`src/rtl/c80486_pkg.sv`:
```
// Shared types and helpers for the c80486 bus master.
// ST_BOFF only exists when C80486_BOFF_EN is defined.
package c80486_pkg;

  localparam int unsigned BEAT_COUNT = 4;

  typedef enum logic [2:0] {
    ST_IDLE = 3'd0,
    ST_T1   = 3'd1,
    ST_T2   = 3'd2,
    ST_HOLD = 3'd3
`ifdef C80486_BOFF_EN
    , ST_BOFF = 3'd4
`endif
  } state_e;

  typedef struct packed {
    logic [29:0] addr;
    logic [3:0]  be_n;
    logic        wr;
    logic        mio;
    logic        dc;
    logic        burst;
    logic [31:0] wdata;
  } req_t;

  // 486 cache-line order: the beat index flips the low address bits.
  function automatic logic [1:0] burst_addr(input logic [1:0] start, input logic [1:0] beat);
    return start ^ beat;
  endfunction

endpackage

```
`src/rtl/c80486_bus_master_if.sv`:
```
// Request/response handshake and 486 bus pins of the c80486 bus master.
interface c80486_bus_master_if;
  logic        req_valid;
  logic        req_ready;
  logic [29:0] req_addr;
  logic [3:0]  req_be_n;
  logic        req_wr;
  logic        req_mio;
  logic        req_dc;
  logic        req_burst;
  logic [31:0] req_wdata;

  logic        rsp_valid;
  logic [31:0] rsp_data;
  logic        rsp_last;
  logic        rsp_err;

  logic        b_ads_n;
  logic [29:0] b_a;
  logic        b_a_oe;
  logic [3:0]  b_be_n;
  logic        b_m_ion;
  logic        b_d_cn;
  logic        b_w_rn;
  logic        b_blast_n;
  logic [31:0] b_d_out;
  logic        b_d_oe;
  logic        b_hlda;
  logic [31:0] b_d_in;
  logic        b_rdy_n;
  logic        b_brdy_n;
  logic        b_hold;
  logic        b_boff_n;

  modport master (
    input  req_valid, req_addr, req_be_n, req_wr, req_mio, req_dc, req_burst, req_wdata,
    output req_ready, rsp_valid, rsp_data, rsp_last, rsp_err,
    output b_ads_n, b_a, b_a_oe, b_be_n, b_m_ion, b_d_cn, b_w_rn, b_blast_n,
    output b_d_out, b_d_oe, b_hlda,
    input  b_d_in, b_rdy_n, b_brdy_n, b_hold, b_boff_n
  );

  modport slave (
    output req_valid, req_addr, req_be_n, req_wr, req_mio, req_dc, req_burst, req_wdata,
    input  req_ready, rsp_valid, rsp_data, rsp_last, rsp_err,
    input  b_ads_n, b_a, b_a_oe, b_be_n, b_m_ion, b_d_cn, b_w_rn, b_blast_n,
    input  b_d_out, b_d_oe, b_hlda,
    output b_d_in, b_rdy_n, b_brdy_n, b_hold, b_boff_n
  );
endinterface

```
`src/rtl/c80486_wait_timer.sv`:
```
// Counts T2 wait clocks; expired is high once LIMIT-1 waits have elapsed,
// so the next unanswered wait clock is the LIMIT-th one.
module c80486_wait_timer #(
  parameter int unsigned LIMIT = 255
) (
  input  logic clk,
  input  logic rst,
  input  logic clr,
  input  logic tick,
  output logic expired
);

  localparam int unsigned W = (LIMIT > 2) ? $clog2(LIMIT) : 1;
  localparam logic [W-1:0] LAST = W'(LIMIT - 1);

  logic [W-1:0] count_r;
  logic [W-1:0] count_nxt_s;
  logic         expired_r;

  // Next count: clear wins, then saturating increment.
  always_comb begin
    count_nxt_s = count_r;
    if (clr) begin
      count_nxt_s = {W{1'b0}};
    end else if (tick && !expired_r) begin
      count_nxt_s = count_r + 1'b1;
    end else begin
      count_nxt_s = count_r;
    end
  end

  // Counter and registered expiry flag.
  always_ff @(posedge clk or posedge rst) begin
    if (rst) begin
      count_r   <= {W{1'b0}};
      expired_r <= (LAST == {W{1'b0}});
    end else begin
      count_r   <= count_nxt_s;
      expired_r <= (count_nxt_s == LAST);
    end
  end

  assign expired = expired_r;

endmodule

```
`src/rtl/c80486_bus_master.sv`:
```
// 486 bus master: single/burst cycles, hold/hlda, wait timeout.
// Define C80486_BOFF_EN to add the BOFF# back-off state.
module c80486_bus_master
  import c80486_pkg::*;
#(
  parameter int unsigned TIMEOUT = 255
) (
  input  logic                       clk,
  input  logic                       rst,
  c80486_bus_master_if.master        bus
);

  state_e      state_r, state_nxt_s;
  req_t        req_r, req_nxt_s;
  logic [1:0]  beat_r, beat_nxt_s;
  logic        ready_s, accept_s, rdy_s, brdy_s, in_bus_s;
  logic        rsp_fire_s, rsp_last_s, rsp_err_s, tick_s, clr_s, expired_s;
  logic        b_ads_n_r, b_blast_n_r, b_a_oe_r, b_d_oe_r, b_hlda_r;
  logic [29:0] b_a_r;
  logic        rsp_valid_r, rsp_last_r, rsp_err_r;
  logic [31:0] rsp_data_r;

  assign ready_s  = (state_r == ST_IDLE) && !bus.b_hold && !rst;
  assign accept_s = ready_s && bus.req_valid;
  assign rdy_s    = !bus.b_rdy_n;
  assign brdy_s   = !bus.b_brdy_n;
  assign in_bus_s = (state_nxt_s == ST_T1) || (state_nxt_s == ST_T2);

  c80486_wait_timer #(.LIMIT(TIMEOUT)) u_wait_timer (
    .clk     (clk),
    .rst     (rst),
    .clr     (clr_s),
    .tick    (tick_s),
    .expired (expired_s)
  );

  // Request fields are frozen from acceptance until the cycle ends.
  always_comb begin
    req_nxt_s = req_r;
    if (accept_s) begin
      req_nxt_s.addr  = bus.req_addr;
      req_nxt_s.be_n  = bus.req_be_n;
      req_nxt_s.wr    = bus.req_wr;
      req_nxt_s.mio   = bus.req_mio;
      req_nxt_s.dc    = bus.req_dc;
      req_nxt_s.burst = bus.req_burst && !bus.req_wr;
      req_nxt_s.wdata = bus.req_wdata;
    end else begin
      req_nxt_s = req_r;
    end
  end

  // Next state, beat index, response strobes and wait-timer control.
  always_comb begin
    state_nxt_s = state_r;
    beat_nxt_s  = beat_r;
    rsp_fire_s  = 1'b0;
    rsp_last_s  = 1'b0;
    rsp_err_s   = 1'b0;
    tick_s      = 1'b0;
    clr_s       = 1'b0;
`ifdef C80486_BOFF_EN
    if (!bus.b_boff_n && ((state_r == ST_T1) || (state_r == ST_T2))) begin
      state_nxt_s = ST_BOFF;
    end else
`endif
    begin
      case (state_r)
        ST_IDLE: begin
          if (bus.b_hold) begin
            state_nxt_s = ST_HOLD;
          end else if (accept_s) begin
            state_nxt_s = ST_T1;
            beat_nxt_s  = 2'd0;
            clr_s       = 1'b1;
          end else begin
            state_nxt_s = ST_IDLE;
          end
        end
        ST_HOLD: begin
          if (bus.b_hold) begin
            state_nxt_s = ST_HOLD;
          end else begin
            state_nxt_s = ST_IDLE;
          end
        end
        ST_T1: state_nxt_s = ST_T2;
        ST_T2: begin
          if (rdy_s || brdy_s) begin
            rsp_fire_s = 1'b1;
            // RDY# always terminates; BRDY# only on the last line beat.
            if (rdy_s || !req_r.burst || (beat_r == 2'd3)) begin
              rsp_last_s  = 1'b1;
              state_nxt_s = bus.b_hold ? ST_HOLD : ST_IDLE;
            end else begin
              beat_nxt_s = beat_r + 2'd1;
              clr_s      = 1'b1;
            end
          end else if (expired_s) begin
            rsp_fire_s  = 1'b1;
            rsp_last_s  = 1'b1;
            rsp_err_s   = 1'b1;
            state_nxt_s = ST_IDLE;
          end else begin
            tick_s = 1'b1;
          end
        end
`ifdef C80486_BOFF_EN
        ST_BOFF: begin
          if (bus.b_boff_n) begin
            state_nxt_s = ST_T1;
            clr_s       = 1'b1;
          end else begin
            state_nxt_s = ST_BOFF;
          end
        end
`endif
        default: state_nxt_s = ST_IDLE;
      endcase
    end
  end

  // State, beat index and captured request.
  always_ff @(posedge clk or posedge rst) begin
    if (rst) begin
      state_r <= ST_IDLE;
      beat_r  <= 2'd0;
      req_r   <= {$bits(req_t){1'b0}};
    end else begin
      state_r <= state_nxt_s;
      beat_r  <= beat_nxt_s;
      req_r   <= req_nxt_s;
    end
  end

  // Bus pins are loaded from next-state values so they line up with the state.
  always_ff @(posedge clk or posedge rst) begin
    if (rst) begin
      b_ads_n_r   <= 1'b1;
      b_blast_n_r <= 1'b1;
      b_a_oe_r    <= 1'b0;
      b_d_oe_r    <= 1'b0;
      b_hlda_r    <= 1'b0;
      b_a_r       <= 30'd0;
    end else begin
      b_ads_n_r   <= (state_nxt_s != ST_T1);
      b_blast_n_r <= !((state_nxt_s == ST_T2) && (!req_nxt_s.burst || (beat_nxt_s == 2'd3)));
      b_a_oe_r    <= in_bus_s;
      b_d_oe_r    <= in_bus_s && req_nxt_s.wr;
      b_hlda_r    <= (state_nxt_s == ST_HOLD);
      b_a_r       <= {req_nxt_s.addr[29:2], burst_addr(req_nxt_s.addr[1:0], beat_nxt_s)};
    end
  end

  // One-clock response pulse after each terminated beat or timeout.
  always_ff @(posedge clk or posedge rst) begin
    if (rst) begin
      rsp_valid_r <= 1'b0;
      rsp_last_r  <= 1'b0;
      rsp_err_r   <= 1'b0;
      rsp_data_r  <= 32'd0;
    end else begin
      rsp_valid_r <= rsp_fire_s;
      rsp_last_r  <= rsp_last_s;
      rsp_err_r   <= rsp_err_s;
      rsp_data_r  <= (rsp_fire_s && !req_r.wr && !rsp_err_s) ? bus.b_d_in : 32'd0;
    end
  end

  assign bus.req_ready = ready_s;
  assign bus.rsp_valid = rsp_valid_r;
  assign bus.rsp_data  = rsp_data_r;
  assign bus.rsp_last  = rsp_last_r;
  assign bus.rsp_err   = rsp_err_r;
  assign bus.b_ads_n   = b_ads_n_r;
  assign bus.b_a       = b_a_r;
  assign bus.b_a_oe    = b_a_oe_r;
  assign bus.b_be_n    = req_r.be_n;
  assign bus.b_m_ion   = req_r.mio;
  assign bus.b_d_cn    = req_r.dc;
  assign bus.b_w_rn    = req_r.wr;
  assign bus.b_blast_n = b_blast_n_r;
  assign bus.b_d_out   = req_r.wdata;
  assign bus.b_d_oe    = b_d_oe_r;
  assign bus.b_hlda    = b_hlda_r;

endmodule

```
`src/flat_wrapper.sv`:
```
// flat-port wrapper written by rule: the top's interface ports become plain ports
module c80486_bus_master_flat import c80486_pkg::*;
#(
  parameter int unsigned TIMEOUT = 255
)
  (clk, rst, bus_req_valid, bus_req_addr, bus_req_be_n, bus_req_wr, bus_req_mio, bus_req_dc, bus_req_burst, bus_req_wdata, bus_req_ready, bus_rsp_valid, bus_rsp_data, bus_rsp_last, bus_rsp_err, bus_b_ads_n, bus_b_a, bus_b_a_oe, bus_b_be_n, bus_b_m_ion, bus_b_d_cn, bus_b_w_rn, bus_b_blast_n, bus_b_d_out, bus_b_d_oe, bus_b_hlda, bus_b_d_in, bus_b_rdy_n, bus_b_brdy_n, bus_b_hold, bus_b_boff_n);
  c80486_bus_master_if bus_i ();
  input  logic clk;
  input  logic rst;
  input wire logic [$bits(bus_i.req_valid)-1:0] bus_req_valid;
  input wire logic [$bits(bus_i.req_addr)-1:0] bus_req_addr;
  input wire logic [$bits(bus_i.req_be_n)-1:0] bus_req_be_n;
  input wire logic [$bits(bus_i.req_wr)-1:0] bus_req_wr;
  input wire logic [$bits(bus_i.req_mio)-1:0] bus_req_mio;
  input wire logic [$bits(bus_i.req_dc)-1:0] bus_req_dc;
  input wire logic [$bits(bus_i.req_burst)-1:0] bus_req_burst;
  input wire logic [$bits(bus_i.req_wdata)-1:0] bus_req_wdata;
  output wire logic [$bits(bus_i.req_ready)-1:0] bus_req_ready;
  output wire logic [$bits(bus_i.rsp_valid)-1:0] bus_rsp_valid;
  output wire logic [$bits(bus_i.rsp_data)-1:0] bus_rsp_data;
  output wire logic [$bits(bus_i.rsp_last)-1:0] bus_rsp_last;
  output wire logic [$bits(bus_i.rsp_err)-1:0] bus_rsp_err;
  output wire logic [$bits(bus_i.b_ads_n)-1:0] bus_b_ads_n;
  output wire logic [$bits(bus_i.b_a)-1:0] bus_b_a;
  output wire logic [$bits(bus_i.b_a_oe)-1:0] bus_b_a_oe;
  output wire logic [$bits(bus_i.b_be_n)-1:0] bus_b_be_n;
  output wire logic [$bits(bus_i.b_m_ion)-1:0] bus_b_m_ion;
  output wire logic [$bits(bus_i.b_d_cn)-1:0] bus_b_d_cn;
  output wire logic [$bits(bus_i.b_w_rn)-1:0] bus_b_w_rn;
  output wire logic [$bits(bus_i.b_blast_n)-1:0] bus_b_blast_n;
  output wire logic [$bits(bus_i.b_d_out)-1:0] bus_b_d_out;
  output wire logic [$bits(bus_i.b_d_oe)-1:0] bus_b_d_oe;
  output wire logic [$bits(bus_i.b_hlda)-1:0] bus_b_hlda;
  input wire logic [$bits(bus_i.b_d_in)-1:0] bus_b_d_in;
  input wire logic [$bits(bus_i.b_rdy_n)-1:0] bus_b_rdy_n;
  input wire logic [$bits(bus_i.b_brdy_n)-1:0] bus_b_brdy_n;
  input wire logic [$bits(bus_i.b_hold)-1:0] bus_b_hold;
  input wire logic [$bits(bus_i.b_boff_n)-1:0] bus_b_boff_n;
  assign bus_i.req_valid = bus_req_valid;
  assign bus_i.req_addr = bus_req_addr;
  assign bus_i.req_be_n = bus_req_be_n;
  assign bus_i.req_wr = bus_req_wr;
  assign bus_i.req_mio = bus_req_mio;
  assign bus_i.req_dc = bus_req_dc;
  assign bus_i.req_burst = bus_req_burst;
  assign bus_i.req_wdata = bus_req_wdata;
  assign bus_req_ready = bus_i.req_ready;
  assign bus_rsp_valid = bus_i.rsp_valid;
  assign bus_rsp_data = bus_i.rsp_data;
  assign bus_rsp_last = bus_i.rsp_last;
  assign bus_rsp_err = bus_i.rsp_err;
  assign bus_b_ads_n = bus_i.b_ads_n;
  assign bus_b_a = bus_i.b_a;
  assign bus_b_a_oe = bus_i.b_a_oe;
  assign bus_b_be_n = bus_i.b_be_n;
  assign bus_b_m_ion = bus_i.b_m_ion;
  assign bus_b_d_cn = bus_i.b_d_cn;
  assign bus_b_w_rn = bus_i.b_w_rn;
  assign bus_b_blast_n = bus_i.b_blast_n;
  assign bus_b_d_out = bus_i.b_d_out;
  assign bus_b_d_oe = bus_i.b_d_oe;
  assign bus_b_hlda = bus_i.b_hlda;
  assign bus_i.b_d_in = bus_b_d_in;
  assign bus_i.b_rdy_n = bus_b_rdy_n;
  assign bus_i.b_brdy_n = bus_b_brdy_n;
  assign bus_i.b_hold = bus_b_hold;
  assign bus_i.b_boff_n = bus_b_boff_n;
  c80486_bus_master #(.TIMEOUT(TIMEOUT)) u_core (.clk(clk), .rst(rst), .bus(bus_i));
endmodule
```
`config.mk`:
```
export PLATFORM = ihp-sg13g2
export DESIGN_NAME = c80486_bus_master_flat
export DESIGN_NICKNAME = d
export VERILOG_FILES = /design/src/rtl/c80486_pkg.sv /design/src/rtl/c80486_bus_master_if.sv /design/src/rtl/c80486_wait_timer.sv /design/src/rtl/c80486_bus_master.sv /design/src/flat_wrapper.sv
export SDC_FILE = /design/constraint.sdc
export NUM_CORES = 1
export LEC_CHECK = 0
export BUFFER_PORTS_ARGS = -buffer_cell sg13g2_buf_2
export CAP_MARGIN = 20
export CORE_ASPECT_RATIO = 2
export CORE_MARGIN = 20
export CORE_UTILIZATION = 44
export DETAILED_ROUTE_END_ITERATION = 10
export PLACE_DENSITY_LB_ADDON = 0.2
export SYNTH_ARGS = -nofsm -noshare
export SYNTH_HDL_FRONTEND = slang
export SYNTH_SLANG_ARGS = --single-unit
```
`constraint.sdc`:
```
create_clock -name clk -period 3.2 [get_ports clk]
set_clock_uncertainty 0.05 [all_clocks]
set_input_delay 0.96 -clock clk [delete_from_list [all_inputs] [get_ports clk]]
set_output_delay 0.96 -clock clk [all_outputs]
set_load 0.05 [all_outputs]
```
# Yosys cells after proc, flatten, opt, wreduce, memory -nomap -nowiden
# Index checks and enable logic that the tools add are counted.
[op_classes]
bitwise = 1
eq_ne = 10
n_addsub = 2
n_reduce_logical = 26
mux = 32
[op_table]
columns = ["operator", "count"]
rows = [
  ["two-way mux 70 bit", 1],
  ["two-way mux 32 bit", 1],
  ["two-way mux 1 bit", 16],
  ["two-way mux 8 bit", 2],
  ["equality test 3 x 2 -> 1 bit, second input constant", 4],
  ["two-way mux 3 bit", 4],
  ["case mux 3 bit (4 select lines)", 1],
  ["logical NOT 1 bit", 11],
  ["two-way mux 2 bit", 5],
  ["logical AND 1 bit", 9],
  ["adder 8 x 1 -> 8 bit, second input constant", 1],
  ["equality test 8 bit, second input constant", 1],
  ["equality test 3 x 1 -> 1 bit, second input constant", 2],
  ["logical OR 1 bit", 5],
  ["equality test 2 bit, second input constant", 2],
  ["case mux 2 bit (2 select lines)", 1],
  ["logical NOT 3 bit", 1],
  ["!= test 3 x 1 -> 1 bit, second input constant", 1],
  ["adder 2 x 1 -> 2 bit, second input constant", 1],
  ["case mux 1 bit (2 select lines)", 1],
  ["bitwise XOR 2 bit", 1],
]
[totals]
elab_cells = 92
regBits = 154

# Logic depth before layout (Yosys ltp)
# Gate-level depths: netlist of run 1.
[logic_depth]
ltp_word = 11
ltp_mapped = 7

# By module
# A second synthesis of run 1 with hierarchy kept.
[unflattened]
cells_unflattened = 386
area_unflattened_um2 = 9088.3
[modules_own_cells]
columns = ["module", "area_per_inst_um2", "cells_each", "n_inst"]
rows = [
  ["c80486_bus_master", 8297.2, 342, 1],
  ["c80486_wait_timer", 791.1, 44, 1],
]

# Worst setup path after synthesis of run 1
# No wires, ideal clock.
[synth_path]
path_kind = "input -> output"
from = "input bus_b_hold"
to = "output bus_req_ready"
path_stages = 1
t_arrival_ps = 1372
path_slack_ps = 818
cell_sequence = "nor4_2"
[synth_between]
elab_chain_len = 3
[synth_rtl]
columns = ["element", "line_no", "rtl"]
rows = [
  ["start: declaration", "flat_wrapper.sv:37", "input wire logic [$bits(bus_i.b_hold)-1:0] bus_b_hold;"],
  ["logical NOT 1 bit", "c80486_bus_master.sv:23", "assign ready_s = (state_r == ST_IDLE) && !bus.b_hold && !rst;"],
  ["logical AND 1 bit (2 in series)", "c80486_bus_master.sv:23", ""],
  ["end: declaration", "flat_wrapper.sv:18", "output wire logic [$bits(bus_i.req_ready)-1:0] bus_req_ready;"],
]
# No other way between the ends.

# Worst setup path in the final report of run 1
# Ends and elaborated chain as after synthesis.

==> results of run 1 <==
[flip-flops by register name, summed over array words and instances (netlist names), 2 cells and up]
register,flops
u_core.bus.b_d_out,32
u_core.u_wait_timer.count_r,8
u_core.state_r,2
u_core.req_r,30
u_core.bus.b_a,3
u_core.bus.rsp_data,32
u_core.bus.b_be_n,4
u_core.beat_r,2
[synthesized netlist by cell type, types with 2 or more instances]
master    instances
buf_2             2
or2_1             3
a21oi_1           7
mux2_1           68
nand3_1           3
buf_1            68
inv_1            10
nand2_1          12
buf_4             7
xor2_1            7
nor2b_1           2
nor2_1            9
dfrbpq_1        125
and2_1           34
o21ai_1           6
xnor2_1           2
a22oi_1           3
nand4_1           5
nor4_2            2
nand2b_1          3
nor2_2            2
nor3_1            3
[power by group]
part	switching [mW]	internal (mW)	total (mW)
registers	0.157	2.80	2.96
logic	1.05	0.509	1.56
clock network	0.569	1.48	2.05
total	1.77	4.79	6.56
[how the worst min path moves through the flow]
stage,from,endpoint,slack [ns],cells past startpoint
after floorplan,u_core.u_wait_timer.expired$_DFF_PP0_,u_core.bus.rsp_err$_DFF_PP0_,0.21,2
after global placement,u_core.u_wait_timer.expired$_DFF_PP0_,u_core.bus.rsp_err$_DFF_PP0_,0.25,2
after detailed placement,u_core.u_wait_timer.expired$_DFF_PP0_,u_core.bus.rsp_err$_DFF_PP0_,0.24,2
after CTS,u_core.u_wait_timer.expired$_DFF_PP0_,u_core.bus.rsp_err$_DFF_PP0_,0.25,2
after global routing,u_core.bus.b_d_out[24]$_DFFE_PP0P_,u_core.bus.b_d_out[24]$_DFFE_PP0P_,0.27,1
final,u_core.u_wait_timer.expired$_DFF_PP0_,u_core.bus.rsp_err$_DFF_PP0_,0.25,2
[cells by family (layout without fill, tap and decap cells)]
family | after synthesis | after routing | share of synthesized area
AOI/OAI and AO/OA | 17 | 17 | 0.0180
and+or+nand+nor | 82 | 82 | 0.0832
buffers and inverters | 87 | 321 | 0.0736
muxes | 68 | 68 | 0.136
xor gates and xnor gates | 9 | 9 | 0.0144
DFF | 125 | 125 | 0.675
[area by class of cell]
| type | count | area, um2 | share of cell area |
|---|---|---|---|
| multi-input cells | 176 | 2280 | 0.186 |
| inverters | 10 | 56.2 | 0.00459 |
| clock buffers | 49 | 1500 | 0.123 |
| flip-flops and latches | 125 | 6120 | 0.500 |
| repair buffers | 259 | 2270 | 0.185 |
| clock inverters | 3 | 16.3 | 0.00133 |
[per-stage QoR]
step	setup slack, ns	utilization	std cells	hold slack [ns]	cell area, um2
floorplan	0.818	-	388	0.213	9080
finish	0.803	0.604	622	0.249	12300
CTS	0.807	0.604	622	0.250	12300
global placement	0.816	0.529	570	0.248	10700
global route	0.785	0.604	622	0.272	12300
detailed placement	0.808	0.529	570	0.244	10700
[metal layers]
metal | GRT usage | vias to the layer above
Metal5 | 0 | -
Metal4 | 0 | 0
Metal3 | 0.122 | 31
Metal2 | 0.198 | 1525
Metal1 | - | 1799
[critical path, stage by stage]
cell    delay [ns]
buf_2         0.08
nor4_2        0.16
buf_2         0.19
==> flow_metrics.env, run 1 <==
export IMPL_slew_limit_headroom=0.803
export IMPL_crit_fanout=4
export IMPL_grt_antenna_before_repair=0
export IMPL_endpoint="bus_req_ready"
export IMPL_cts_root_buf="buf_8"
export IMPL_synth_area_top_cells="dfrbpq_1 67%, mux2_1 14%, buf_1 5.4%, and2_1 3.4%, buf_4 1.1%"
export IMPL_grt_pass1_wl_um=28500
export IMPL_tightestPinTransition_ns=0.494
export IMPL_area_growth_pct=35.1
export IMPL_finalCritPeriodShare=0.749
export IMPL_ant_nets=0
export IMPL_cts_tree="built"
export IMPL_drive_above_1_share=0.437
export IMPL_wl_per_cell_um=31.6
export IMPL_fmax_mhz=417
export IMPL_worstReg2RegStart="u_core.state_r[1]$_DFF_PP0_"
export IMPL_syn_area_um2=9070
export IMPL_reg2reg_slack_ns=1.71
export IMPL_synth_seq_cells=125
export IMPL_start_kind="primary input"
export IMPL_crit_arrival_ns=1.39
export IMPL_synth_warnings=1
export IMPL_min_period_ns=2.40
export IMPL_taps=0
export IMPL_peakVddDrop_v=0.00571
export IMPL_diodes=0
export IMPL_num_vias=3355
export IMPL_status="finished with violations"
export IMPL_min_path_type="flop to flop"
export IMPL_power_density_nw_per_um2=535
export IMPL_worstRegToRegCells=5
export IMPL_wirelength_um=19700
export IMPL_die_area_um2=34400
export IMPL_grt_overflow=0
export IMPL_synth_nets=497
export IMPL_dr_first_iter_drc_count=137
export IMPL_synth_top_area_frac=0.675
export IMPL_die_h_um=243
export IMPL_placementRows=53
export IMPL_finalSetupViolations=0
export IMPL_grt_pass1_vias=3779
export IMPL_path_clk_slew_ns=0.02
export IMPL_dp_hpwl_um=15800
export IMPL_avgSynthCellArea_um2=23.4
export IMPL_critPathRequiredTime_ns=2.19
export IMPL_violations="max-fanout violations"
export IMPL_cts_htree_levels=5
export IMPL_cts_buffer_depth=3
export IMPL_r2r_end="u_core.bus.rsp_data[23]$_DFF_PP0_"
export IMPL_grt_max_degree=17
export IMPL_start_util=0.447
export IMPL_drv_slew=0
export IMPL_p_leak_nw=612
export IMPL_fin_nets=730
export IMPL_fillers=995
export IMPL_path_class="primary input to output pin"
export IMPL_drtPass1Iterations=4
export IMPL_rsz0062_at_grt="no"
export IMPL_drc=0
export IMPL_port_buffers=217
export IMPL_die_w_um=142
export IMPL_maxCapViolations=0
export IMPL_synth_ff_type="dfrbpq_1"
export IMPL_topRoutingLayerUsed="Metal4"
export IMPL_top_level_ports=219
export IMPL_seq_area_frac_synth=0.675
export IMPL_core_area_um2=20300
export IMPL_startpoint="bus_b_hold"
export IMPL_cts_resized=0
export IMPL_finalHoldViolCount=0
export IMPL_layout_common_cells="217 x buf_2, 125 x dfrbpq_1, 68 x mux2_1"
export IMPL_wl_metal2_um=10800
export IMPL_grt_total_usage=0.0779
export IMPL_power_mw=6.56
export IMPL_post_cts_repair_setup_buffers=0
export IMPL_ys_types=27
export IMPL_wl_metal3_um=8770
export IMPL_clk_latency_ns=0.37
export IMPL_mostFrequentLayoutCell="buf_2"
export IMPL_routed_wl_metal4_um=107
export IMPL_tns_ns=0
export IMPL_synth_top_area_cell="dfrbpq_1"
export IMPL_vias_per_cell=5.39
export IMPL_numCtsBuffers=49
export IMPL_postSynthCellCount=388
export IMPL_drv_fanout=1
export IMPL_postCtsHoldBufs=0
export IMPL_crit_path_end_kind="output pin"
export IMPL_gp_congestion=0.569
export IMPL_cts_sinks=125
(Power assumes the default switching activity.)
==> run 2, diff against run 1 <==
--- a/config.mk
+++ b/config.mk
@@ -9,7 +9,7 @@
 export CAP_MARGIN = 20
 export CORE_ASPECT_RATIO = 2
 export CORE_MARGIN = 20
-export CORE_UTILIZATION = 44
+export CORE_UTILIZATION = 49
 export DETAILED_ROUTE_END_ITERATION = 10
 export PLACE_DENSITY_LB_ADDON = 0.2
 export SYNTH_ARGS = -nofsm -noshare
==> constraint.sdc (replaced) <==
create_clock -name clk -period 2.3 [get_ports clk]
set_clock_uncertainty 0.05 [all_clocks]
set_input_delay 0.69 -clock clk [delete_from_list [all_inputs] [get_ports clk]]
set_output_delay 0.69 -clock clk [all_outputs]
set_load 0.05 [all_outputs]
==> run 2 against run 1 <==
Net effect:
- the run still ends with max-fanout violations unresolved
- core utilization up 7.3 points
- register-to-register slack worse by 0.84 ns
- sequential share of layout area down 0.11 points
- die area is 8.0% lower
- count of clock-buffer cells in the layout stayed put
- cell count rose by 0.48%
- wire length decreased by 0.39%
- sequential power is 39% higher
- combinational power is 39% higher
- power up 39%
- via count is 2.0% higher
- largest cell class unchanged
- largest power group unchanged
==> flow_metrics.env, run 2 (synthesized netlist as in run 1, its figures left out) <==
export IMPL_min_period_ns=1.84
export IMPL_cts_root_buf="buf_8"
export IMPL_dr_first_iter_drc_count=125
export IMPL_grt_max_degree=17
export IMPL_cp_slowest_cell="buf_2"
export IMPL_critPathRequiredTime_ns=1.56
export IMPL_crit_path_end_kind="output pin"
export IMPL_start_kind="primary input"
export IMPL_core_area_um2=18100
export IMPL_holdWs_ns=0.260
export IMPL_cts_htree_levels=5
export IMPL_wl_metal2_um=10800
export IMPL_path_clk_slew_ns=0.02
export IMPL_port_buffers=217
export IMPL_post_cts_repair_setup_buffers=0
export IMPL_vias_per_cell=5.48
export IMPL_violations="max-fanout violations"
export IMPL_dp_hpwl_um=15600
export IMPL_maxCapViolations=0
export IMPL_grt_overflow=0
export IMPL_top_level_ports=219
export IMPL_wl_metal3_um=8610
export IMPL_finalHoldViolCount=0
export IMPL_clk_latency_ns=0.36
export IMPL_crit_fanout=4
export IMPL_wirelength_um=19600
export IMPL_fmax_mhz=543
export IMPL_peakVddDrop_v=0.00558
export IMPL_status="finished with violations"
export IMPL_die_w_um=136
export IMPL_die_h_um=232
export IMPL_tns_ns=0
export IMPL_taps=0
export IMPL_die_area_um2=31700
export IMPL_drc=0
export IMPL_path_class="primary input to output pin"
export IMPL_cts_sinks=125
export IMPL_cts_resized=0
export IMPL_drtPass1Iterations=4
export IMPL_placementRows=50
export IMPL_grt_total_usage=0.0848
export IMPL_finalCritPeriodShare=0.801
export IMPL_tightestPinTransition_ns=0.353
export IMPL_gp_congestion=0.564
export IMPL_drive_above_1_share=0.440
export IMPL_min_path_type="flop to flop"
export IMPL_ant_nets=0
export IMPL_p_leak_nw=479
export IMPL_crit_arrival_ns=1.10
export IMPL_cp_common_cell="buf_2"
export IMPL_cts_buffer_depth=3
export IMPL_postCtsHoldBufs=0
export IMPL_start_util=0.500
export IMPL_num_vias=3422
export IMPL_fin_nets=733
export IMPL_power_mw=9.14
export IMPL_numCtsBuffers=49
export IMPL_cts_tree="built"
export IMPL_cp_cell_sequence="buf_2 -> nor4_2 -> buf_2"
export IMPL_rsz0062_at_grt="no"
export IMPL_drv_slew=0
export IMPL_routed_wl_metal4_um=176
export IMPL_worst_path_largest_cell_delay_ns=0.18
export IMPL_slew_limit_headroom=0.859
export IMPL_grt_antenna_before_repair=0
export IMPL_wl_per_cell_um=31.3
export IMPL_grt_pass1_vias=3716
export IMPL_mostFrequentLayoutCell="buf_2"
export IMPL_power_density_nw_per_um2=744
export IMPL_finalSetupViolations=0
export IMPL_final_cell_area_um2=12300
export IMPL_diodes=0
export IMPL_placed_area_um2=10800
export IMPL_layout_common_cells="220 x buf_2, 125 x dfrbpq_1, 68 x mux2_1"
export IMPL_topRoutingLayerUsed="Metal5"
export IMPL_drv_fanout=1
export IMPL_area_growth_pct=35.4
export IMPL_grt_pass1_wl_um=28500
[run 2: cell count changes in the layout (fill, tap and decap cells not counted)]
cell / change
buf_2: +3
[run 2: final cells by class]
class	instances	area [um2]
inverter	10	56.2
clock inverter	3	16.3
fill	811	5860
clock buffer	49	1500
multi-input combinational	176	2280
timing repair buffer	262	2300
sequential	125	6120
[run 2: path summary, 6_finish.rpt]
check | startpoint | endpoint | slack, ns | cells past startpoint
min in group asynchronous | rst | u_core.bus.rsp_data[14]$_DFF_PP0_ | 0.69 | 3
setup reg to reg | u_core.state_r[1]$_DFF_PP0_ | u_core.bus.b_d_out[3]$_DFFE_PP0P_ | 0.87 | 5
max in group asynchronous | rst | u_core.bus.b_be_n[2]$_DFFE_PP0P_ | 1.12 | 4
setup / recovery | bus_b_hold | bus_req_ready | 0.46 | 3
hold / removal | u_core.u_wait_timer.expired$_DFF_PP0_ | u_core.bus.rsp_err$_DFF_PP0_ | 0.26 | 2
hold reg to reg | u_core.u_wait_timer.expired$_DFF_PP0_ | u_core.bus.rsp_err$_DFF_PP0_ | 0.26 | 2
[run 2: critical path, delay by kind of cell]
family        cells  cell delay, ns
buf+inv           2            0.26
simple gates      1            0.15
[run 2: through the flow]
| step | setup slack (ns) | util | instances |
|---|---|---|---|
| 2_1_floorplan | 0.256 | - | 388 |
| 3_3_place_gp | 0.355 | 0.593 | 573 |
| 3_5_place_dp | 0.338 | 0.593 | 573 |
| 4_1_cts | 0.456 | 0.677 | 625 |
| 5_1_grt | 0.433 | 0.677 | 625 |
| 6_report | 0.458 | 0.677 | 625 |
[run 2: power breakdown]
| part | internal [mW] | total (mW) | switching [mW] |
|---|---|---|---|
| Clock | 2.06 | 2.86 | 0.799 |
| Sequential | 3.89 | 4.12 | 0.221 |
| Combinational | 0.710 | 2.17 | 1.46 |
| Total | 6.66 | 9.14 | 2.48 |
[run 2: metal layers]
metal   vias up  track usage
Metal1     1806            -
Metal2     1569        0.224
Metal3       45        0.124
Metal4        2      0.00115
Metal5        -            0
==> run 3, diff against run 2 <==
==> constraint.sdc (replaced) <==
create_clock -name clk -period 1.9 [get_ports clk]
set_clock_uncertainty 0.05 [all_clocks]
set_input_delay 0.57 -clock clk [delete_from_list [all_inputs] [get_ports clk]]
set_output_delay 0.57 -clock clk [all_outputs]
set_load 0.05 [all_outputs]
==> run 3 against run 2 <==
Net effect:
- the run still ends with max-fanout violations unresolved
- clock power increased by 20%
- design area increased by 0.58%
- wire length about the same
- cell count increased by 0.16%
- die area unchanged
- non-clock buffer count increased by 1
- register-to-register slack got worse by 0.35 ns
- sequential share of layout area decreased by 0.29 points
- power increased by 21%
==> flow_metrics.env, run 3 (synthesized netlist as in run 1, its figures left out) <==
export IMPL_status="finished with violations"
export IMPL_violations="max-fanout violations"
export IMPL_wl_metal3_um=8720
export IMPL_rsz0062_at_grt="no"
export IMPL_cts_buffer_depth=3
export IMPL_fin_nets=734
export IMPL_fmax_mhz=618
export IMPL_cts_resized=0
export IMPL_tightestPinTransition_ns=0.265
export IMPL_ant_nets=0
export IMPL_drv_fanout=1
export IMPL_grt_pass1_wl_um=28500
export IMPL_path_class="primary input to output pin"
export IMPL_peakVddDrop_v=0.00817
export IMPL_grt_total_usage=0.0854
export IMPL_placementRows=50
export IMPL_min_period_ns=1.62
export IMPL_diodes=0
export IMPL_area_growth_pct=36.2
export IMPL_drive_above_1_share=0.450
export IMPL_slew_limit_headroom=0.894
export IMPL_die_w_um=136
export IMPL_finalSetupViolations=0
export IMPL_taps=0
export IMPL_cts_tree="built"
export IMPL_tns_ns=0
export IMPL_path_clk_slew_ns=0.02
export IMPL_top_level_ports=219
export IMPL_start_kind="primary input"
export IMPL_crit_arrival_ns=1.00
export IMPL_dpl_cell_count=574
export IMPL_start_util=0.500
export IMPL_layout_common_cells="220 x buf_2, 125 x dfrbpq_1, 68 x mux2_1"
export IMPL_wl_per_cell_um=31.3
export IMPL_mostFrequentLayoutCell="buf_2"
export IMPL_cts_sinks=125
export IMPL_drv_slew=0
export IMPL_wirelength_um=19600
export IMPL_holdWs_ns=0.263
export IMPL_power_density_nw_per_um2=895
export IMPL_numCtsBuffers=49
export IMPL_dr_first_iter_drc_count=147
export IMPL_cts_root_buf="buf_8"
export IMPL_die_area_um2=31700
export IMPL_die_h_um=232
export IMPL_finalCritPeriodShare=0.852
export IMPL_drc=0
export IMPL_maxCapViolations=0
export IMPL_place_ws_ns=0.203
export IMPL_power_mw=11.1
export IMPL_dp_hpwl_um=15600
export IMPL_grt_antenna_before_repair=0
export IMPL_crit_fanout=4
export IMPL_gp_congestion=0.545
export IMPL_clk_latency_ns=0.36
export IMPL_finalHoldViolCount=0
export IMPL_fin_cells=626
export IMPL_fin_ws_ns=0.281
export IMPL_core_area_um2=18100
export IMPL_p_leak_nw=476
export IMPL_drtPass1Iterations=4
export IMPL_grt_overflow=0
export IMPL_critPathRequiredTime_ns=1.28
export IMPL_postCtsHoldBufs=0
export IMPL_vias_per_cell=5.48
export IMPL_num_vias=3430
export IMPL_grt_pass1_vias=3696
export IMPL_crit_path_end_kind="output pin"
export IMPL_min_path_type="flop to flop"
export IMPL_post_cts_repair_setup_buffers=0
export IMPL_wl_metal2_um=10500
export IMPL_cts_htree_levels=5
export IMPL_routed_wl_metal4_um=361
export IMPL_port_buffers=217
export IMPL_grt_max_degree=17
[run 3: worst paths after layout]
kind | endpoint | start | slack (ns) | cells past startpoint
worst max-delay path | bus_req_ready | bus_b_hold | 0.28 | 3
worst min-delay path | u_core.req_r[55]$_DFFE_PP0P_ | u_core.req_r[55]$_DFFE_PP0P_ | 0.26 | 1
worst max register to register | u_core.u_wait_timer.count_r[7]$_DFF_PP0_ | u_core.state_r[1]$_DFF_PP0_ | 0.52 | 6
worst min register to register | u_core.req_r[55]$_DFFE_PP0P_ | u_core.req_r[55]$_DFFE_PP0P_ | 0.26 | 1
max in group asynchronous | u_core.req_r[67]$_DFFE_PP0P_ | rst | 0.92 | 4
min in group asynchronous | u_core.beat_r[0]$_DFF_PP0_ | rst | 0.41 | 2
[run 3: critical path: stages]
cell and delay [ns]:
buf_2 0.08, nor4_2 0.16, buf_2 0.19
[run 3: layer usage]
metal,vias to the layer above,share of wire,track usage
Metal3,53,0.45,0.130
Metal2,1561,0.54,0.218
Metal4,0,0.018,0.00201
Metal5,-,0,0
Metal1,1816,-,-
[run 3: per-stage QoR]
stage | util | cell area (um2)
floorplan | - | 9080
global placement | 0.597 | 10800
detailed placement | 0.597 | 10800
CTS | 0.681 | 12400
global route | 0.681 | 12400
finish | 0.681 | 12400
[run 3: power by group]
part | switching, mW | internal [mW]
registers | 0.267 | 4.71
logic | 1.77 | 0.863
clock network | 0.943 | 2.49
total | 2.98 | 8.07
[run 3: final cells by class]
class / count / area [um2]
clock buffers: 49 / 1500
fillers: 810 / 5790
flip-flops and latches: 125 / 6120
inverters: 10 / 59.9
repair buffers: 263 / 2370
multi-input cells: 176 / 2280
clock inverters: 3 / 16.3
